## src/rtl/particle_mem_pkg.sv

```systemverilog
// Shared types and helpers for the particle memory write path.
package particle_mem_pkg;

  // Default packed particle width; modules carry their own DATA_WIDTH parameter.
  localparam int PARTICLE_DEFAULT_WIDTH = 16;

  typedef logic [PARTICLE_DEFAULT_WIDTH-1:0] particle_t;

  typedef enum logic [2:0] {
    IDLE        = 3'd0,
    WRITE       = 3'd1,
    VERIFY_RD   = 3'd2,
    VERIFY_WAIT = 3'd3,
    VERIFY_CMP  = 3'd4
  } writer_state_t;

  // BRAM read latency in cycles for a given RAM_PERFORMANCE mode.
  function automatic int read_latency(input string mode);
    return (mode == "LOW_LATENCY") ? 1 : 2;
  endfunction

endpackage

```

## src/rtl/particle_write_fifo.sv

```systemverilog
// Synchronous write buffer for particle_writer. Head entry is visible
// combinationally; pushes when full and pops when empty are ignored.
// A pop does not free a slot for a push in the same cycle, because full
// is taken from the registered count.
module particle_write_fifo #(
  parameter int WIDTH = 18,
  parameter int DEPTH = 4
) (
  input  logic                     clk,
  input  logic                     rst,
  input  logic                     push,
  input  logic [WIDTH-1:0]         push_data,
  input  logic                     pop,
  output logic [WIDTH-1:0]         head_data,
  output logic                     full,
  output logic                     empty,
  output logic [$clog2(DEPTH):0]   count
);
  import particle_mem_pkg::*;

  localparam int PW = $clog2(DEPTH);

  logic [WIDTH-1:0] store [DEPTH];
  logic [PW-1:0]    wr_ptr;
  logic [PW-1:0]    rd_ptr;
  logic             do_push;
  logic             do_pop;

  assign full      = (count == (PW+1)'(DEPTH));
  assign empty     = (count == '0);
  assign do_push   = push && !full;
  assign do_pop    = pop && !empty;
  assign head_data = store[rd_ptr];

  // Storage array; contents need no reset since count gates visibility.
  always_ff @(posedge clk) begin
    if (do_push) store[wr_ptr] <= push_data;
  end

  // Pointer and occupancy tracking.
  always_ff @(posedge clk or posedge rst) begin
    if (rst) begin
      wr_ptr <= '0;
      rd_ptr <= '0;
      count  <= '0;
    end else begin
      if (do_push) wr_ptr <= wr_ptr + 1'b1;
      if (do_pop)  rd_ptr <= rd_ptr + 1'b1;
      case ({do_push, do_pop})
        2'b10:   count <= count + 1'b1;
        2'b01:   count <= count - 1'b1;
        default: count <= count;
      endcase
    end
  end

endmodule

```

## src/rtl/particle_writer.sv

```systemverilog
// Write-back end of the particle memory path: buffers updated particles and
// commits one per memory grant. Optional read-back verification is enabled
// by defining PARTICLE_WRITER_VERIFY_EN (adds mem_in / verify_error).
module particle_writer #(
  parameter int    ADDR_WIDTH            = 2,
  parameter int    DATA_WIDTH            = 16,
  parameter int    PARTICLE_COUNTER_SIZE = 2,
  parameter int    PARTICLE_COUNT        = 4,
  parameter int    FIFO_DEPTH            = 4,
  parameter string RAM_PERFORMANCE       = "HIGH_PERFORMANCE"
) (
  input  logic                             clk_in,
  input  logic                             rst,
  input  logic                             update_valid,
  input  logic [DATA_WIDTH-1:0]            update_data,
  input  logic [PARTICLE_COUNTER_SIZE-1:0] update_idx,
  output logic                             update_ready,
  input  logic                             mem_grant,
  output logic [ADDR_WIDTH-1:0]            addr_out,
  output logic [DATA_WIDTH-1:0]            mem_out,
  output logic                             mem_enable,
  output logic                             mem_write_enable,
  output logic                             write_finished,
  output logic                             frame_done,
  output logic [$clog2(FIFO_DEPTH):0]      pending
`ifdef PARTICLE_WRITER_VERIFY_EN
  ,
  input  logic [DATA_WIDTH-1:0]            mem_in,
  output logic                             verify_error
`endif
);
  import particle_mem_pkg::*;

  localparam int EW       = PARTICLE_COUNTER_SIZE + DATA_WIDTH;
  localparam int FW       = $clog2(PARTICLE_COUNT + 1);
  localparam int READ_LAT = read_latency(RAM_PERFORMANCE);
  localparam logic [FW-1:0] FRAME_LAST = FW'(PARTICLE_COUNT - 1);

  // Parameter sanity checks at elaboration.
  if (PARTICLE_COUNT < 1 || FIFO_DEPTH < 2 || (FIFO_DEPTH & (FIFO_DEPTH - 1)) != 0
      || READ_LAT < 1) begin : g_bad_params
    $error("particle_writer: invalid parameter set");
  end

  writer_state_t                    state;
  logic [FW-1:0]                    frame_cnt;
  logic [EW-1:0]                    head;
  logic [PARTICLE_COUNTER_SIZE-1:0] head_idx;
  logic [DATA_WIDTH-1:0]            head_payload;
  logic [ADDR_WIDTH-1:0]            head_addr;
  logic                             fifo_full;
  logic                             fifo_empty;
  logic                             pop;
  logic                             frame_last;

  particle_write_fifo #(
    .WIDTH (EW),
    .DEPTH (FIFO_DEPTH)
  ) u_fifo (
    .clk       (clk_in),
    .rst       (rst),
    .push      (update_valid),
    .push_data ({update_idx, update_data}),
    .pop       (pop),
    .head_data (head),
    .full      (fifo_full),
    .empty     (fifo_empty),
    .count     (pending)
  );

  assign update_ready = !fifo_full;
  assign {head_idx, head_payload} = head;
  assign pop        = (state == IDLE) && !fifo_empty && mem_grant;
  assign frame_last = (frame_cnt == FRAME_LAST);

  // Index to address: zero-extend a narrow index, drop high bits of a wide one.
  if (PARTICLE_COUNTER_SIZE >= ADDR_WIDTH) begin : g_addr_trunc
    assign head_addr = head_idx[ADDR_WIDTH-1:0];
  end else begin : g_addr_ext
    assign head_addr = {{(ADDR_WIDTH-PARTICLE_COUNTER_SIZE){1'b0}}, head_idx};
  end

`ifdef PARTICLE_WRITER_VERIFY_EN
  logic [1:0] wait_cnt;

  // Commit FSM with read-back verify; the port is held from grant through VERIFY_CMP.
  always_ff @(posedge clk_in or posedge rst) begin
    if (rst) begin
      state            <= IDLE;
      frame_cnt        <= '0;
      addr_out         <= '0;
      mem_out          <= '0;
      mem_enable       <= 1'b0;
      mem_write_enable <= 1'b0;
      write_finished   <= 1'b0;
      frame_done       <= 1'b0;
      verify_error     <= 1'b0;
      wait_cnt         <= '0;
    end else begin
      write_finished <= 1'b0;
      frame_done     <= 1'b0;
      case (state)
        IDLE: begin
          if (pop) begin
            addr_out         <= head_addr;
            mem_out          <= head_payload;
            mem_enable       <= 1'b1;
            mem_write_enable <= 1'b1;
            state            <= WRITE;
          end
        end
        WRITE: begin
          mem_write_enable <= 1'b0;
          state            <= VERIFY_RD;
        end
        VERIFY_RD: begin
          wait_cnt <= 2'(READ_LAT - 1);
          state    <= VERIFY_WAIT;
        end
        VERIFY_WAIT: begin
          if (wait_cnt == '0) begin
            write_finished <= 1'b1;
            frame_done     <= frame_last;
            frame_cnt      <= frame_last ? '0 : frame_cnt + 1'b1;
            state          <= VERIFY_CMP;
          end else begin
            wait_cnt <= wait_cnt - 1'b1;
          end
        end
        VERIFY_CMP: begin
          if (mem_in != mem_out) verify_error <= 1'b1;
          mem_enable <= 1'b0;
          state      <= IDLE;
        end
        default: state <= IDLE;
      endcase
    end
  end
`else
  // Commit FSM: one write strobe per grant, strobe cycle followed by a recovery cycle.
  always_ff @(posedge clk_in or posedge rst) begin
    if (rst) begin
      state            <= IDLE;
      frame_cnt        <= '0;
      addr_out         <= '0;
      mem_out          <= '0;
      mem_enable       <= 1'b0;
      mem_write_enable <= 1'b0;
      write_finished   <= 1'b0;
      frame_done       <= 1'b0;
    end else begin
      write_finished <= 1'b0;
      frame_done     <= 1'b0;
      case (state)
        IDLE: begin
          if (pop) begin
            addr_out         <= head_addr;
            mem_out          <= head_payload;
            mem_enable       <= 1'b1;
            mem_write_enable <= 1'b1;
            write_finished   <= 1'b1;
            frame_done       <= frame_last;
            frame_cnt        <= frame_last ? '0 : frame_cnt + 1'b1;
            state            <= WRITE;
          end
        end
        WRITE: begin
          mem_enable       <= 1'b0;
          mem_write_enable <= 1'b0;
          state            <= IDLE;
        end
        default: state <= IDLE;
      endcase
    end
  end
`endif

endmodule

```

## config.mk

```make
export PLATFORM = ihp-sg13g2
export DESIGN_NAME = particle_writer
export DESIGN_NICKNAME = d
export VERILOG_FILES = /design/src/rtl/particle_mem_pkg.sv /design/src/rtl/particle_write_fifo.sv /design/src/rtl/particle_writer.sv
export SDC_FILE = /design/constraint.sdc
export NUM_CORES = 1
export LEC_CHECK = 0
export BUFFER_PORTS_ARGS = -buffer_cell sg13g2_buf_4
export CAP_MARGIN = 20
export CORE_ASPECT_RATIO = 1.4
export CORE_MARGIN = 25
export CORE_UTILIZATION = 60
export CTS_BUF_LIST = sg13g2_buf_16
export CTS_CLUSTER_DIAMETER = 40
export CTS_CLUSTER_SIZE = 7
export DETAILED_ROUTE_END_ITERATION = 10
export GPL_ROUTABILITY_DRIVEN = 0
export PLACE_DENSITY = 0.82
export SLEW_MARGIN = 20
export SYNTH_ARGS = -nofsm -noshare
export SYNTH_HDL_FRONTEND = slang
export SYNTH_SLANG_ARGS = --single-unit
export TNS_END_PERCENT = 50
```

## constraint.sdc

```tcl
create_clock -name clk_in -period 2.9 [get_ports clk_in]
set_input_delay 0.145 -clock clk_in [delete_from_list [all_inputs] [get_ports clk_in]]
set_output_delay 0.145 -clock clk_in [all_outputs]
set_load 0.01 [all_outputs]
```

## ihp-sg13g2_excerpts/config.mk

```make
# Excerpt of ihp-sg13g2/config.mk
# A value set with ?= is a default, which the design's own settings replace.
export DONT_USE_CELLS += \
sg13g2_lgcp_1 \
sg13g2_sighold \
sg13g2_slgcp_1 \
sg13g2_dfrbp_2
export CORE_MARGIN ?= 17.5
export PLACE_DENSITY ?= 0.65
export MIN_ROUTING_LAYER    ?= Metal2
export MAX_ROUTING_LAYER    ?= Metal5
```

## ihp-sg13g2_excerpts/tech.lef

```lef
# Excerpt of ihp-sg13g2/lef/sg13g2_tech.lef
LAYER Metal2
  TYPE ROUTING ;
  DIRECTION VERTICAL ;
  PITCH 0.48 ;
  WIDTH 0.20 ;
END Metal2
LAYER Metal3
  TYPE ROUTING ;
  DIRECTION HORIZONTAL ;
  PITCH 0.42 ;
  WIDTH 0.20 ;
END Metal3
LAYER Metal4
  TYPE ROUTING ;
  DIRECTION VERTICAL ;
  PITCH 0.48 ;
  WIDTH 0.20 ;
END Metal4
LAYER Metal5
  TYPE ROUTING ;
  DIRECTION HORIZONTAL ;
  PITCH 0.42 ;
  WIDTH 0.20 ;
END Metal5
# Excerpt of ihp-sg13g2/lef/sg13g2_stdcell.lef
SITE CoreSite
  CLASS CORE ;
  SIZE 0.48 BY 3.78 ;
END CoreSite
```

## ihp-sg13g2_excerpts/setRC.tcl

```tcl
# Excerpt of ihp-sg13g2/setRC.tcl
# Resistance in kohm and capacitance in pF, per um of wire. Final timing uses extracted values instead.
set_layer_rc -layer Metal2 -resistance 2.53519E-03 -capacitance 1.69121E-04
set_layer_rc -layer Metal3 -resistance 1.54329E-03 -capacitance 1.82832E-04
set_layer_rc -layer Metal4 -resistance 6.31424E-04 -capacitance 1.66454E-04
set_layer_rc -layer Metal5 -resistance 6.84051E-04 -capacitance 8.57431E-05
set_wire_rc -signal -resistance 2.07259E-03 -capacitance 1.73072E-04
set_wire_rc -clock -resistance 2.48603E-03 -capacitance 1.44812E-04
```

## ihp-sg13g2_excerpts/cells.lib

```liberty
/* An excerpt, not the whole library; the values are those that the flow read. It holds, for a
   selection of cell families, the type with the most total area after synthesis (run 1). Some cells
   of the worst setup path after layout (run 1) are included. Some of that path's arcs have their
   delay table, in full. Where several tables fit an arc's edges, the slowest sets its delay; tables
   that set no delay on this path are left out. Other cells, attributes and tables are omitted. */
/* ihp-sg13g2/lib/sg13g2_stdcell_typ_1p20V_25C.lib */
library (sg13g2_stdcell_typ_1p20V_25C) {
  delay_model : table_lookup;
  capacitive_load_unit (1,pf);
  leakage_power_unit : "1pW";
  time_unit : "1ns";
  voltage_unit : "1V";
  input_threshold_pct_fall : 50;
  input_threshold_pct_rise : 50;
  nom_temperature : 25;
  nom_voltage : 1.2;
  output_threshold_pct_fall : 50;
  output_threshold_pct_rise : 50;
  slew_lower_threshold_pct_fall : 20;
  slew_lower_threshold_pct_rise : 20;
  slew_upper_threshold_pct_fall : 80;
  slew_upper_threshold_pct_rise : 80;
  operating_conditions (sg13g2_stdcell_typ_1p20V_25C) {
    process : 1;
    temperature : 25;
    voltage : 1.2;
  }
  lu_table_template (TIMING_DELAY_7x7ds1) {
    variable_1 : input_net_transition;
    variable_2 : total_output_net_capacitance;
  }
  cell (sg13g2_a21oi_2) {
    area : 14.5152;
    pin (Y) {
      direction : "output";
      function : "!((A1*A2)+B1)";
      max_capacitance : 0.6;
      timing () {
        related_pin : "A2";
        timing_sense : negative_unate;
        timing_type : combinational;
        cell_rise (TIMING_DELAY_7x7ds1) {
          index_1 ("0.0186, 0.0966, 0.174, 0.3294, 0.6408, 1.263, 2.5074");
          index_2 ("0.001, 0.0468, 0.078, 0.1296, 0.216, 0.36, 0.6");
          values ( \
            "0.0509954, 0.185723, 0.276053, 0.425305, 0.674506, 1.09062, 1.78287", \
            "0.0785486, 0.218856, 0.309313, 0.458601, 0.708429, 1.12431, 1.81796", \
            "0.0945351, 0.246691, 0.338073, 0.487466, 0.737381, 1.15398, 1.84574", \
            "0.115043, 0.29586, 0.39299, 0.545452, 0.796008, 1.21197, 1.90491", \
            "0.139365, 0.374467, 0.487033, 0.653668, 0.913164, 1.33236, 2.02566", \
            "0.166534, 0.485578, 0.62723, 0.82579, 1.11708, 1.55978, 2.26214", \
            "0.203125, 0.633946, 0.824522, 1.08217, 1.43557, 1.9471, 2.70491" \
          );
        }
      }
    }
    pin (A1) {
      direction : "input";
      capacitance : 0.00581304;
      rise_capacitance : 0.00575811;
      fall_capacitance : 0.00586796;
    }
    pin (A2) {
      direction : "input";
      capacitance : 0.00608028;
      rise_capacitance : 0.00617136;
      fall_capacitance : 0.0059892;
    }
    pin (B1) {
      direction : "input";
      capacitance : 0.00564011;
      rise_capacitance : 0.00578165;
      fall_capacitance : 0.00549856;
    }
  }
  cell (sg13g2_buf_16) {
    area : 45.36;
    cell_leakage_power : 1385.39;
    pin (X) {
      direction : "output";
      function : "A";
      max_capacitance : 4.8;
    }
    pin (A) {
      direction : "input";
      capacitance : 0.0170499;
      rise_capacitance : 0.0173358;
      fall_capacitance : 0.016764;
    }
  }
  cell (sg13g2_dfrbpq_1) {
    area : 48.9888;
    cell_leakage_power : 510.516;
    pin (Q) {
      direction : "output";
      function : "IQ";
      max_capacitance : 0.3;
    }
    pin (CLK) {
      direction : "input";
      capacitance : 0.00276968;
      rise_capacitance : 0.00296935;
      fall_capacitance : 0.00253673;
    }
    pin (D) {
      direction : "input";
      capacitance : 0.00141962;
      rise_capacitance : 0.00140953;
      fall_capacitance : 0.00142972;
    }
    pin (RESET_B) {
      direction : "input";
      capacitance : 0.00508666;
      rise_capacitance : 0.00509659;
      fall_capacitance : 0.00507838;
    }
    ff (IQ,IQN) {
      clear : "RESET_B'";
      clocked_on : "CLK";
      next_state : "D";
    }
  }
  cell (sg13g2_mux2_1) {
    area : 18.144;
    cell_leakage_power : 246.339;
    pin (X) {
      direction : "output";
      function : "(!S*A0)+(S*A1)";
      max_capacitance : 0.3;
      timing () {
        related_pin : "S";
        timing_sense : negative_unate;
        timing_type : combinational;
        when : "(A0 * !A1)";
        cell_rise (TIMING_DELAY_7x7ds1) {
          index_1 ("0.0186, 0.0966, 0.174, 0.3294, 0.6408, 1.263, 2.5074");
          index_2 ("0.001, 0.0234, 0.039, 0.0648, 0.108, 0.18, 0.3");
          values ( \
            "0.115562, 0.184804, 0.228487, 0.300162, 0.420002, 0.619189, 0.950864", \
            "0.148863, 0.218209, 0.261906, 0.333675, 0.453421, 0.652689, 0.984593", \
            "0.169573, 0.238893, 0.282511, 0.354227, 0.473924, 0.673092, 1.00505", \
            "0.198968, 0.268352, 0.312032, 0.383808, 0.503451, 0.702602, 1.03451", \
            "0.239616, 0.309238, 0.352924, 0.424786, 0.544443, 0.743686, 1.07545", \
            "0.291374, 0.361519, 0.405289, 0.477068, 0.596893, 0.796155, 1.12786", \
            "0.354329, 0.426147, 0.46997, 0.541779, 0.661602, 0.861093, 1.19323" \
          );
        }
      }
    }
    pin (A0) {
      direction : "input";
      capacitance : 0.00278055;
      rise_capacitance : 0.00282301;
      fall_capacitance : 0.00273808;
    }
    pin (A1) {
      direction : "input";
      capacitance : 0.00288461;
      rise_capacitance : 0.0029269;
      fall_capacitance : 0.00284232;
    }
    pin (S) {
      direction : "input";
      capacitance : 0.00505031;
      rise_capacitance : 0.00509659;
      fall_capacitance : 0.00500403;
    }
  }
  cell (sg13g2_xnor2_1) {
    area : 14.5152;
    cell_leakage_power : 194.767;
    pin (Y) {
      direction : "output";
      function : "!(A^B)";
      max_capacitance : 0.3;
    }
    pin (A) {
      direction : "input";
      capacitance : 0.00562179;
      rise_capacitance : 0.00565498;
      fall_capacitance : 0.0055886;
    }
    pin (B) {
      direction : "input";
      capacitance : 0.00508831;
      rise_capacitance : 0.00510961;
      fall_capacitance : 0.00506701;
    }
  }
}
```

# Use of the excerpt's cells after synthesis (run 1)
# synth_cells_by_type
cell_type,count,area_um2
dfrbpq_1,103,5045.8
mux2_1,82,1487.8
buf_16,3,136.1
xnor2_1,4,58.1
a21oi_2,2,29.0
other types (24),80,1413.4
total,274,8170.2

# Cell delays on the worst setup path of the routed design (run 1)
# Extracted parasitics: loads include the wires, and delays are computed at the effective capacitance, not at the whole load.
# layout_path_start
kind,flip-flop to flip-flop
launch_clk_at_ns,0.2092
# layout_path_arcs
cell_type,arc,edges,wire_delay_in_ns,in_slew_ns,output_load_pF,cell_delay_ns,out_arrival_ns
dfrbpq_1,CLK->Q,rise->rise,0.0000,0.0249,0.0358,0.2590,0.4681
nor2_2,A->Y,rise->fall,0.0003,0.1503,0.0261,0.1156,0.5841
a21oi_2,A2->Y,fall->rise,0.0003,0.0762,0.0320,0.1650,0.7494
nand3b_1,C->Y,rise->fall,0.0003,0.1546,0.0324,0.3009,1.0506
buf_1,A->X,fall->fall,0.0002,0.2870,0.0576,0.2617,1.3125
buf_1,A->X,fall->fall,0.0008,0.1839,0.0699,0.2682,1.5815
mux2_1,S->X,fall->rise,0.0019,0.2200,0.0049,0.1903,1.7737
# layout_capture
t_arrival_ns,1.7738
t_required_ns,2.9924
setup_slack_ns,1.2186

==> results of run 1 <==
## synthesized netlist by cell type
| library cell | number |
|---|---|
| dfrbpq_1 | 103 |
| mux2_1 | 82 |
| mux4_1 | 18 |
| mux2_2 | 8 |
| buf_2 | 5 |
| nand2_1 | 5 |
| a21oi_1 | 4 |
| buf_8 | 4 |
| nor2_1 | 4 |
| xnor2_1 | 4 |
| and2_1 | 3 |
| buf_1 | 3 |
| buf_16 | 3 |
| inv_1 | 3 |
| nor3_1 | 3 |
| xor2_1 | 3 |
| a21oi_2 | 2 |
| a221oi_1 | 2 |
| and3_1 | 2 |
| buf_4 | 2 |
| nand2b_1 | 2 |
| nand3b_1 | 2 |
| a22oi_1 | 1 |
| inv_2 | 1 |
| nand3_1 | 1 |
| nor2_2 | 1 |
| o21ai_1 | 1 |
| or2_1 | 1 |
| tiehi | 1 |
## cell families (layout without fill, tap and decap cells)
group / after synthesis / count (layout) / share of synthesized area
xor gates and xnor gates: 7 / 7 / 0.01244
other: 1 / 72 / 0.0008883
DFF: 103 / 103 / 0.6176
buffers and inverters: 21 / 100 / 0.04286
and+or+nand+nor: 24 / 24 / 0.02665
muxes: 108 / 108 / 0.2856
AOI/OAI and AO/OA: 10 / 10 / 0.01399
## layout make-up
cell class | instances | area share
inverter | 4 | 0.002352
clock buffer | 17 | 0.07690
multi-input combinational | 149 | 0.2759
sequential | 103 | 0.5032
tie | 72 | 0.05211
clock inverter | 9 | 0.004885
timing repair buffer | 70 | 0.08468
## sequential cells by signal, summed over array words and instances, names as in the netlist
register / count
frame_done: 1
u_fifo.count: 3
mem_write_enable: 1
u_fifo.store: 72
addr_out: 2
u_fifo.wr_ptr: 2
frame_cnt: 3
mem_out: 16
u_fifo.rd_ptr: 2
write_finished: 1
## worst paths after layout
path / slack, ns / cells past startpoint / from / to
max: 1.22 / 6 / u_fifo.count[0] / u_fifo.store[2][14]
min: 0.14 / 2 / update_data[15] / u_fifo.store[0][15]
max reg2reg: 1.22 / 6 / u_fifo.count[0] / u_fifo.store[2][14]
min reg2reg: 0.27 / 1 / frame_cnt[2] / frame_done
max in group asynchronous: 2.10 / 4 / rst / mem_out[1]
min in group asynchronous: 0.26 / 2 / rst / addr_out[1]
## through the flow
step / utilization / total power [mW] / hold WS, ns / instance area, um2 / worst slack [ns]
final: 0.7526 / 5.928 / 0.1369 / 10030 / 1.219
after floorplan: - / 4.271 / 0.2298 / 8686 / 1.838
after global routing: 0.7526 / 6.172 / 0.1116 / 10030 / 1.094
after global placement: 0.6910 / 4.625 / 0.2418 / 9208 / 1.333
after detailed placement: 0.6910 / 4.687 / 0.2679 / 9208 / 1.275
after CTS: 0.7526 / 5.974 / 0.1147 / 10030 / 1.221
## layer usage
metal,up-vias,GRT usage,part of all wire,routed length [um]
Metal1,1336,-,-,-
Metal2,1143,0.1715,0.58,7435
Metal3,18,0.09942,0.41,5342
Metal4,0,0.0004840,0.0083,107
Metal5,-,0,0,0
## cells in the final DEF (no fill, tap or decap)
cell type	Yosys	final
o21ai_1	1	1
buf_4	2	47
nand2_1	5	5
and2_1	3	3
nand2b_1	2	2
nor3_1	3	3
buf_1	3	23
a21oi_2	2	2
a22oi_1	1	1
nand3b_1	2	2
nor2_2	1	1
inv_1	3	12
a21oi_1	4	4
buf_16	3	17
a221oi_1	2	2
tiehi	1	72
and3_1	2	2
nor2_1	4	4
inv_2	1	1
mux2_1	82	82
xnor2_1	4	4
dfrbpq_1	103	103
mux2_2	8	8
mux4_1	18	18
nand3_1	1	1
or2_1	1	1
xor2_1	3	3
## power by group
part / internal, mW / switching, mW
Sequential: 2.90 / 0.293
Combinational: 0.981 / 0.495
Clock: 0.855 / 0.401
==> results.json, run 1 <==
{
  "die_h_um": 188.1,
  "cp-start-kind": "flop",
  "worstSkewPairLatency_ns": 0.21,
  "worstSetupPathType": "flop to flop",
  "cts_tree": "done",
  "core_area_um2": 13330,
  "wl_um": 12880,
  "rows": 36,
  "clk_path_buf_depth": 2,
  "grt_start_max_net_pins": 17,
  "die_w_um": 148.6,
  "setup_viol": 0,
  "grt_pass1_wl_um": 20220,
  "yosysWarnings": 1,
  "required_ns": 2.99,
  "crit_arrival_ns": 1.77,
  "period_share": 0.5798,
  "hpwl_um": 9585,
  "syn_area_per_cell_um2": 29.82,
  "synth_top_area_cell": "dfrbpq_1",
  "ys_ff_latch": 103,
  "n_antenna_cell": 0,
  "cp_num_buf_inv": 2,
  "finalNetCount": 439,
  "cts_resized": 0,
  "cpMostUsedCell": "buf_1",
  "yosysUniqueCellTypes": 29,
  "max_stage_delay_ns": 0.30,
  "status": "complete, but fails checks",
  "tightest_slew_ns": 0.3736,
  "multi_input_area_um2": 2767,
  "hold_buffers": 0,
  "synthCells": 274,
  "setup_tns_ns": 0,
  "synth.cell_area_um2": 8170,
  "cp_slowest_cell": "nand3b_1",
  "drv_fanout": 1,
  "report.final.hold_viol_count": 0,
  "seq_area_frac_synth": 0.6176,
  "ant_nets": 0,
  "peakVddDrop_mv": 4.161,
  "regArea_um2": 5046,
  "numClockSinks": 103,
  "gr-total-overflow": 0,
  "start_util": 0.6132,
  "die_area_um2": 27950,
  "final_cells": 424,
  "grt_pass1_vias": 2819,
  "drc_errors": 0,
  "fmax_mhz": 594.7,
  "h-tree-depth": 4,
  "violations": "fanout limit",
  "cts_root_buf": "buf_16",
  "via_per_inst": 5.889,
  "place_inst": 398,
  "slew_viol_final": 0,
  "port_buffers": 47,
  "antenna_found_initial": 0,
  "cts_buffers": 17,
  "vias": 2497,
  "area_growth_syn_to_layout_pct": 22.74,
  "nWellTaps": 0,
  "postCtsSetupBuffers": 0,
  "fillers": 506,
  "relSlewSlack": 0.8510,
  "leakage_nw": 292.2,
  "drive_gt1_frac": 0.1792,
  "hp-class": "input port to flop",
  "path_max_fanout": 8,
  "ios": 48,
  "dr.pass1.iters": 4,
  "p_per_area_nw_per_um2": 591.2,
  "synth_top_area_share": 0.6176,
  "rsz0062_at_grt": "false",
  "grt_usage": 0.06601,
  "path_clk_slew_ns": 0.03,
  "clock_skew_ns": 0.005514,
  "max-cap-violations": 0,
  "synthTopCellsByArea": "dfrbpq_1 62%, mux2_1 18%, mux4_1 8.4%, mux2_2 2.0%, buf_16 1.7%",
  "worstPathCellList": "nor2_2 -> a21oi_2 -> nand3b_1 -> buf_1 -> buf_1 -> mux2_1",
  "drt-initial-drc-count": 106,
  "crit_family": "buffers and inverters",
  "cp-end-kind": "flop",
  "period_needed_ns": 1.681,
  "wl_per_cell_um": 30.39
}
(Power assumes the default switching activity.)
==> run 2, diff against run 1 <==
CORE_UTILIZATION = 58   (was 60)
PLACE_DENSITY = 0.8   (was 0.82)
clock period = 1.7 ns   (was 2.9 ns; I/O delays follow)
==> results.json, run 2 (synthesized netlist as in run 1, its figures left out) <==
{
  "wl_um": 11940,
  "peakVddDrop_mv": 9.102,
  "die_w_um": 150.3,
  "port_buffers": 47,
  "setup_tns_ns": 0,
  "drt-initial-drc-count": 108,
  "clk_path_buf_depth": 2,
  "core_area_um2": 13590,
  "ios": 48,
  "finalNetCount": 441,
  "slew_viol_final": 0,
  "drc_errors": 0,
  "via_per_inst": 5.601,
  "crit_arrival_ns": 1.42,
  "place_area_um2": 9228,
  "crit_cells": 5,
  "gr-total-overflow": 0,
  "worstSkewPairLatency_ns": 0.21,
  "period_needed_ns": 1.330,
  "rsz0062_at_grt": "false",
  "cp-start-kind": "flop",
  "grt_busiest_layer": "Metal2",
  "drive_gt1_frac": 0.1854,
  "cp-end-kind": "flop",
  "violations": "fanout limit",
  "leakage_nw": 303.0,
  "die_h_um": 190.4,
  "fillers": 541,
  "biggestRegsByFlops": "u_fifo.store (72), mem_out (16)",
  "cts_tree": "done",
  "regMostFlops": "u_fifo.store",
  "max_stage_delay_ns": 0.26,
  "hold_depth": 3,
  "rr_worst_depth": 5,
  "worstSetupPathType": "flop to flop",
  "setup_viol": 0,
  "vias": 2386,
  "layout_commonest_cell": "dfrbpq_1",
  "cts_buffers": 17,
  "ant_nets": 0,
  "hpwl_um": 9224,
  "n_antenna_cell": 0,
  "cp_num_buf_inv": 1,
  "grt_use_metal2": 0.1547,
  "fmax_mhz": 751.8,
  "largest_reg_flops": 72,
  "antenna_found_initial": 0,
  "nWellTaps": 0,
  "relSlewSlack": 0.8800,
  "cp_slowest_cell": "dfrbpq_1",
  "drv_fanout": 1,
  "grtUsagemetal3": 0.09236,
  "p_per_area_nw_per_um2": 999.4,
  "wl_per_cell_um": 28.04,
  "grt_start_max_net_pins": 17,
  "crit_family": "simple AND/OR/NAND/NOR gates",
  "grt_usage": 0.06018,
  "tightest_slew_ns": 0.3009,
  "required_ns": 1.79,
  "use_metal4": 0,
  "path_clk_slew_ns": 0.02,
  "cts_root_buf": "buf_16",
  "cts_resized": 0,
  "layout_common_cells": "103 x dfrbpq_1, 82 x mux2_1, 72 x tiehi",
  "fin_area_um2": 10050,
  "start_util": 0.6014,
  "status": "complete, but fails checks",
  "grt_pass1_vias": 2650,
  "grt_pass1_wl_um": 18680,
  "die_area_um2": 28620,
  "postCtsSetupBuffers": 0,
  "hold_buffers": 0,
  "rows": 36,
  "dr.pass1.iters": 4,
  "hp-class": "input port to flop",
  "worstPathCellList": "nor2_2 -> a21oi_2 -> nand2_1 -> buf_1 -> mux2_1",
  "clock_skew_ns": 0.004198,
  "period_share": 0.7825,
  "path_max_fanout": 8,
  "report.final.hold_viol_count": 0,
  "numClockSinks": 103,
  "area_growth_syn_to_layout_pct": 22.98,
  "max-cap-violations": 0,
  "h-tree-depth": 4
}
run 2: cell count changes in the layout (fill, tap and decap cells not counted):
cell	delta
buf_2	+3
buf_1	-1
run 2: report_power, final:
| group | total [mW] | internal (mW) | switching [mW] |
|---|---|---|---|
| sequential | 5.41 | 4.95 | 0.460 |
| clock | 2.14 | 1.46 | 0.679 |
| combinational | 2.49 | 1.68 | 0.815 |
| total | 10.0 | 8.09 | 1.95 |
run 2: area by class of cell:
cell class | count | area (um2) | share of cell area
multi-input cells | 149 | 2767 | 0.2754
clock inverters | 9 | 48.99 | 0.004875
flip-flops and latches | 103 | 5046 | 0.5022
clock buffers | 17 | 771.1 | 0.07674
inverters | 4 | 23.59 | 0.002347
tie cells | 72 | 522.5 | 0.05200
repair buffers | 72 | 869.1 | 0.08649
run 2: per-stage QoR:
stage	instances	utilization	hold slack (ns)	total power [mW]	worst slack (ns)
after CTS	426	0.7396	0.04918	10.14	0.3487
after global placement	400	0.6792	0.2405	7.906	0.4242
after global routing	426	0.7396	0.05595	10.48	0.2563
final	426	0.7396	0.06881	10.04	0.3698
after detailed placement	400	0.6792	0.2482	7.988	0.3693
after floorplan	345	-	0.2141	7.286	0.6379
run 2: per-layer routing:
| layer | part of all wire | wire length (um) |
|---|---|---|
| Metal5 | 0 | 0 |
| Metal4 | 0.0080 | 96 |
| Metal3 | 0.43 | 5170 |
| Metal2 | 0.56 | 6677 |
run 2: path summary, 6_finish.rpt:
check,slack (ns),to,from
worst min-delay path,0.07,mem_write_enable,mem_grant
worst max register to register,0.37,u_fifo.store[0][4],u_fifo.count[0]
max in group asynchronous,1.06,mem_out[12],rst
worst min register to register,0.26,frame_done,frame_cnt[2]
min in group asynchronous,0.17,frame_done,rst
worst max-delay path,0.37,u_fifo.store[0][4],u_fifo.count[0]
run 2: worst min-delay path: cells and delay by family:
kind	cells	cell delay (ns)
compound gates	1	0.04
simple gates	1	0.06
buf+inv	1	0.06
==> run 3, diff against run 2 <==
clock period = 1.3 ns   (was 1.7 ns; I/O delays follow)
==> results.json, run 3 (synthesized netlist as in run 1, its figures left out) <==
{
  "clk_path_buf_depth": 2,
  "dr.pass1.iters": 4,
  "leakage_nw": 302.4,
  "gr-total-overflow": 0,
  "via_per_inst": 5.764,
  "hp-class": "input port to flop",
  "cts_root_buf": "buf_16",
  "wl_per_cell_um": 29.20,
  "nWellTaps": 0,
  "path_clk_slew_ns": 0.02,
  "crit_family": "simple AND/OR/NAND/NOR gates",
  "place_area_um2": 9304,
  "rsz0062_at_grt": "false",
  "layout_common_cells": "103 x dfrbpq_1, 82 x mux2_1, 72 x tiehi",
  "die_area_um2": 28620,
  "slew_viol_final": 0,
  "peakVddDrop_mv": 6.905,
  "antenna_found_initial": 0,
  "max-cap-violations": 0,
  "cts_buffers": 17,
  "path_max_fanout": 7,
  "worstSetupPathType": "flop to flop",
  "biggestRegsByFlops": "u_fifo.store (72), mem_out (16)",
  "p_per_area_nw_per_um2": 1311,
  "cts_tree": "done",
  "n_antenna_cell": 0,
  "violations": "fanout limit",
  "crit_arrival_ns": 1.30,
  "worstPathCellList": "nor2_2 -> a21oi_2 -> and3_1 -> buf_2 -> mux2_1",
  "total_power_mw": 13.29,
  "area_growth_syn_to_layout_pct": 24.10,
  "combPwrFrac": 0.256,
  "setup_viol": 0,
  "h-tree-depth": 4,
  "internal_power_mw": 10.62,
  "status": "complete, but fails checks",
  "grt_pass1_wl_um": 19950,
  "period_needed_ns": 1.213,
  "start_util": 0.6014,
  "ant_nets": 0,
  "regMostFlops": "u_fifo.store",
  "finish.utilization": 0.7463,
  "hpwl_um": 9482,
  "drive_gt1_frac": 0.1972,
  "drt-initial-drc-count": 131,
  "power_frac_seq": 0.533,
  "relSlewSlack": 0.8919,
  "wl_um": 12730,
  "tightest_slew_ns": 0.2710,
  "switching_power_mw": 2.669,
  "period_share": 0.9332,
  "cp_num_buf_inv": 1,
  "vias": 2513,
  "core_area_um2": 13590,
  "report.final.hold_viol_count": 0,
  "worstSkewPairLatency_ns": 0.21,
  "setup_tns_ns": 0,
  "cp_slowest_cell": "and3_1",
  "numClockSinks": 103,
  "rows": 36,
  "swShare": 0.2008,
  "ios": 48,
  "fmax_mhz": 824.3,
  "hold_buffers": 0,
  "grt_usage": 0.06418,
  "cp-start-kind": "flop",
  "die_h_um": 190.4,
  "cp-end-kind": "flop",
  "largest_reg_flops": 72,
  "required_ns": 1.39,
  "layout_commonest_cell": "dfrbpq_1",
  "clock_skew_ns": 0.004288,
  "grt_start_max_net_pins": 17,
  "finalNetCount": 451,
  "clock_power_share": 0.211,
  "die_w_um": 150.3,
  "fin_area_um2": 10140,
  "max_stage_delay_ns": 0.32,
  "grt_pass1_vias": 2803,
  "drv_fanout": 1,
  "drc_errors": 0,
  "port_buffers": 47
}
run 3: cell types whose count changed in the layout (fill, tap and decap cells not counted), sizes merged:
| cell | before | now |
|---|---|---|
| buf | 89 | 99 |
run 3: final cells by class:
class	count	area, um2
Clock inverter	9	48.99
Timing Repair Buffer	82	959.8
Tie cell	72	522.5
Inverter	4	23.59
Multi-Input combinational cell	149	2767
Clock buffer	17	771.1
Fill cell	519	3447
Sequential cell	103	5046
run 3: layer usage:
| metal | up-vias | global-route usage | wire (um) |
|---|---|---|---|
| Metal1 | 1347 | - | - |
| Metal2 | 1122 | 0.1739 | 7390 |
| Metal3 | 41 | 0.09148 | 5063 |
| Metal4 | 3 | 0 | 255 |
| Metal5 | - | 0 | 22 |
run 3: worst register-to-register path, stage by stage (launching register included):
cell and delay [ns]:
dfrbpq_1 0.20, nor2_2 0.07, a21oi_2 0.15, and3_1 0.32, buf_2 0.19, mux2_1 0.18
run 3: worst paths after layout:
path                                 startpoint                  end  slack [ns]  cells past startpoint
worst max-delay path            u_fifo.count[1]  u_fifo.store[3][12]        0.09                      5
worst min-delay path             update_data[3]   u_fifo.store[3][3]        0.06                      2
worst max register to register  u_fifo.count[1]  u_fifo.store[3][12]        0.09                      5
worst min register to register     frame_cnt[2]           frame_done        0.25                      1
max in group asynchronous                   rst          mem_out[14]        0.77                      3
min in group asynchronous                   rst           frame_done        0.19                      2
run 3: timing repair:
action,in CTS,in global routing
setup buffers,0,1
gates resized for setup,0,0
endpoints found under the setup margin,0,13
run 3: metrics by stage:
stage	setup slack (ns)	hold WS (ns)	std cells
4_1_cts	0.03356	0.03462	435
3_5_place_dp	0.07940	0.2446	409
6_report	0.08686	0.05581	436
3_3_place_gp	0.09460	0.2436	409
2_1_floorplan	0.2379	0.1941	345
5_1_grt	0.003773	0.03416	436
run 3: power groups by stage:
| stage | clock network, mW | logic, mW | registers [mW] |
|---|---|---|---|
| 6_report | 2.80 | 3.40 | 7.08 |
| 5_1_grt | 2.96 | 3.67 | 7.22 |
| 4_1_cts | 2.84 | 3.43 | 7.10 |
| 3_5_place_dp | 0 | 3.39 | 7.12 |
| 3_3_place_gp | 0 | 3.31 | 7.06 |
| 2_1_floorplan | 0 | 2.57 | 6.96 |
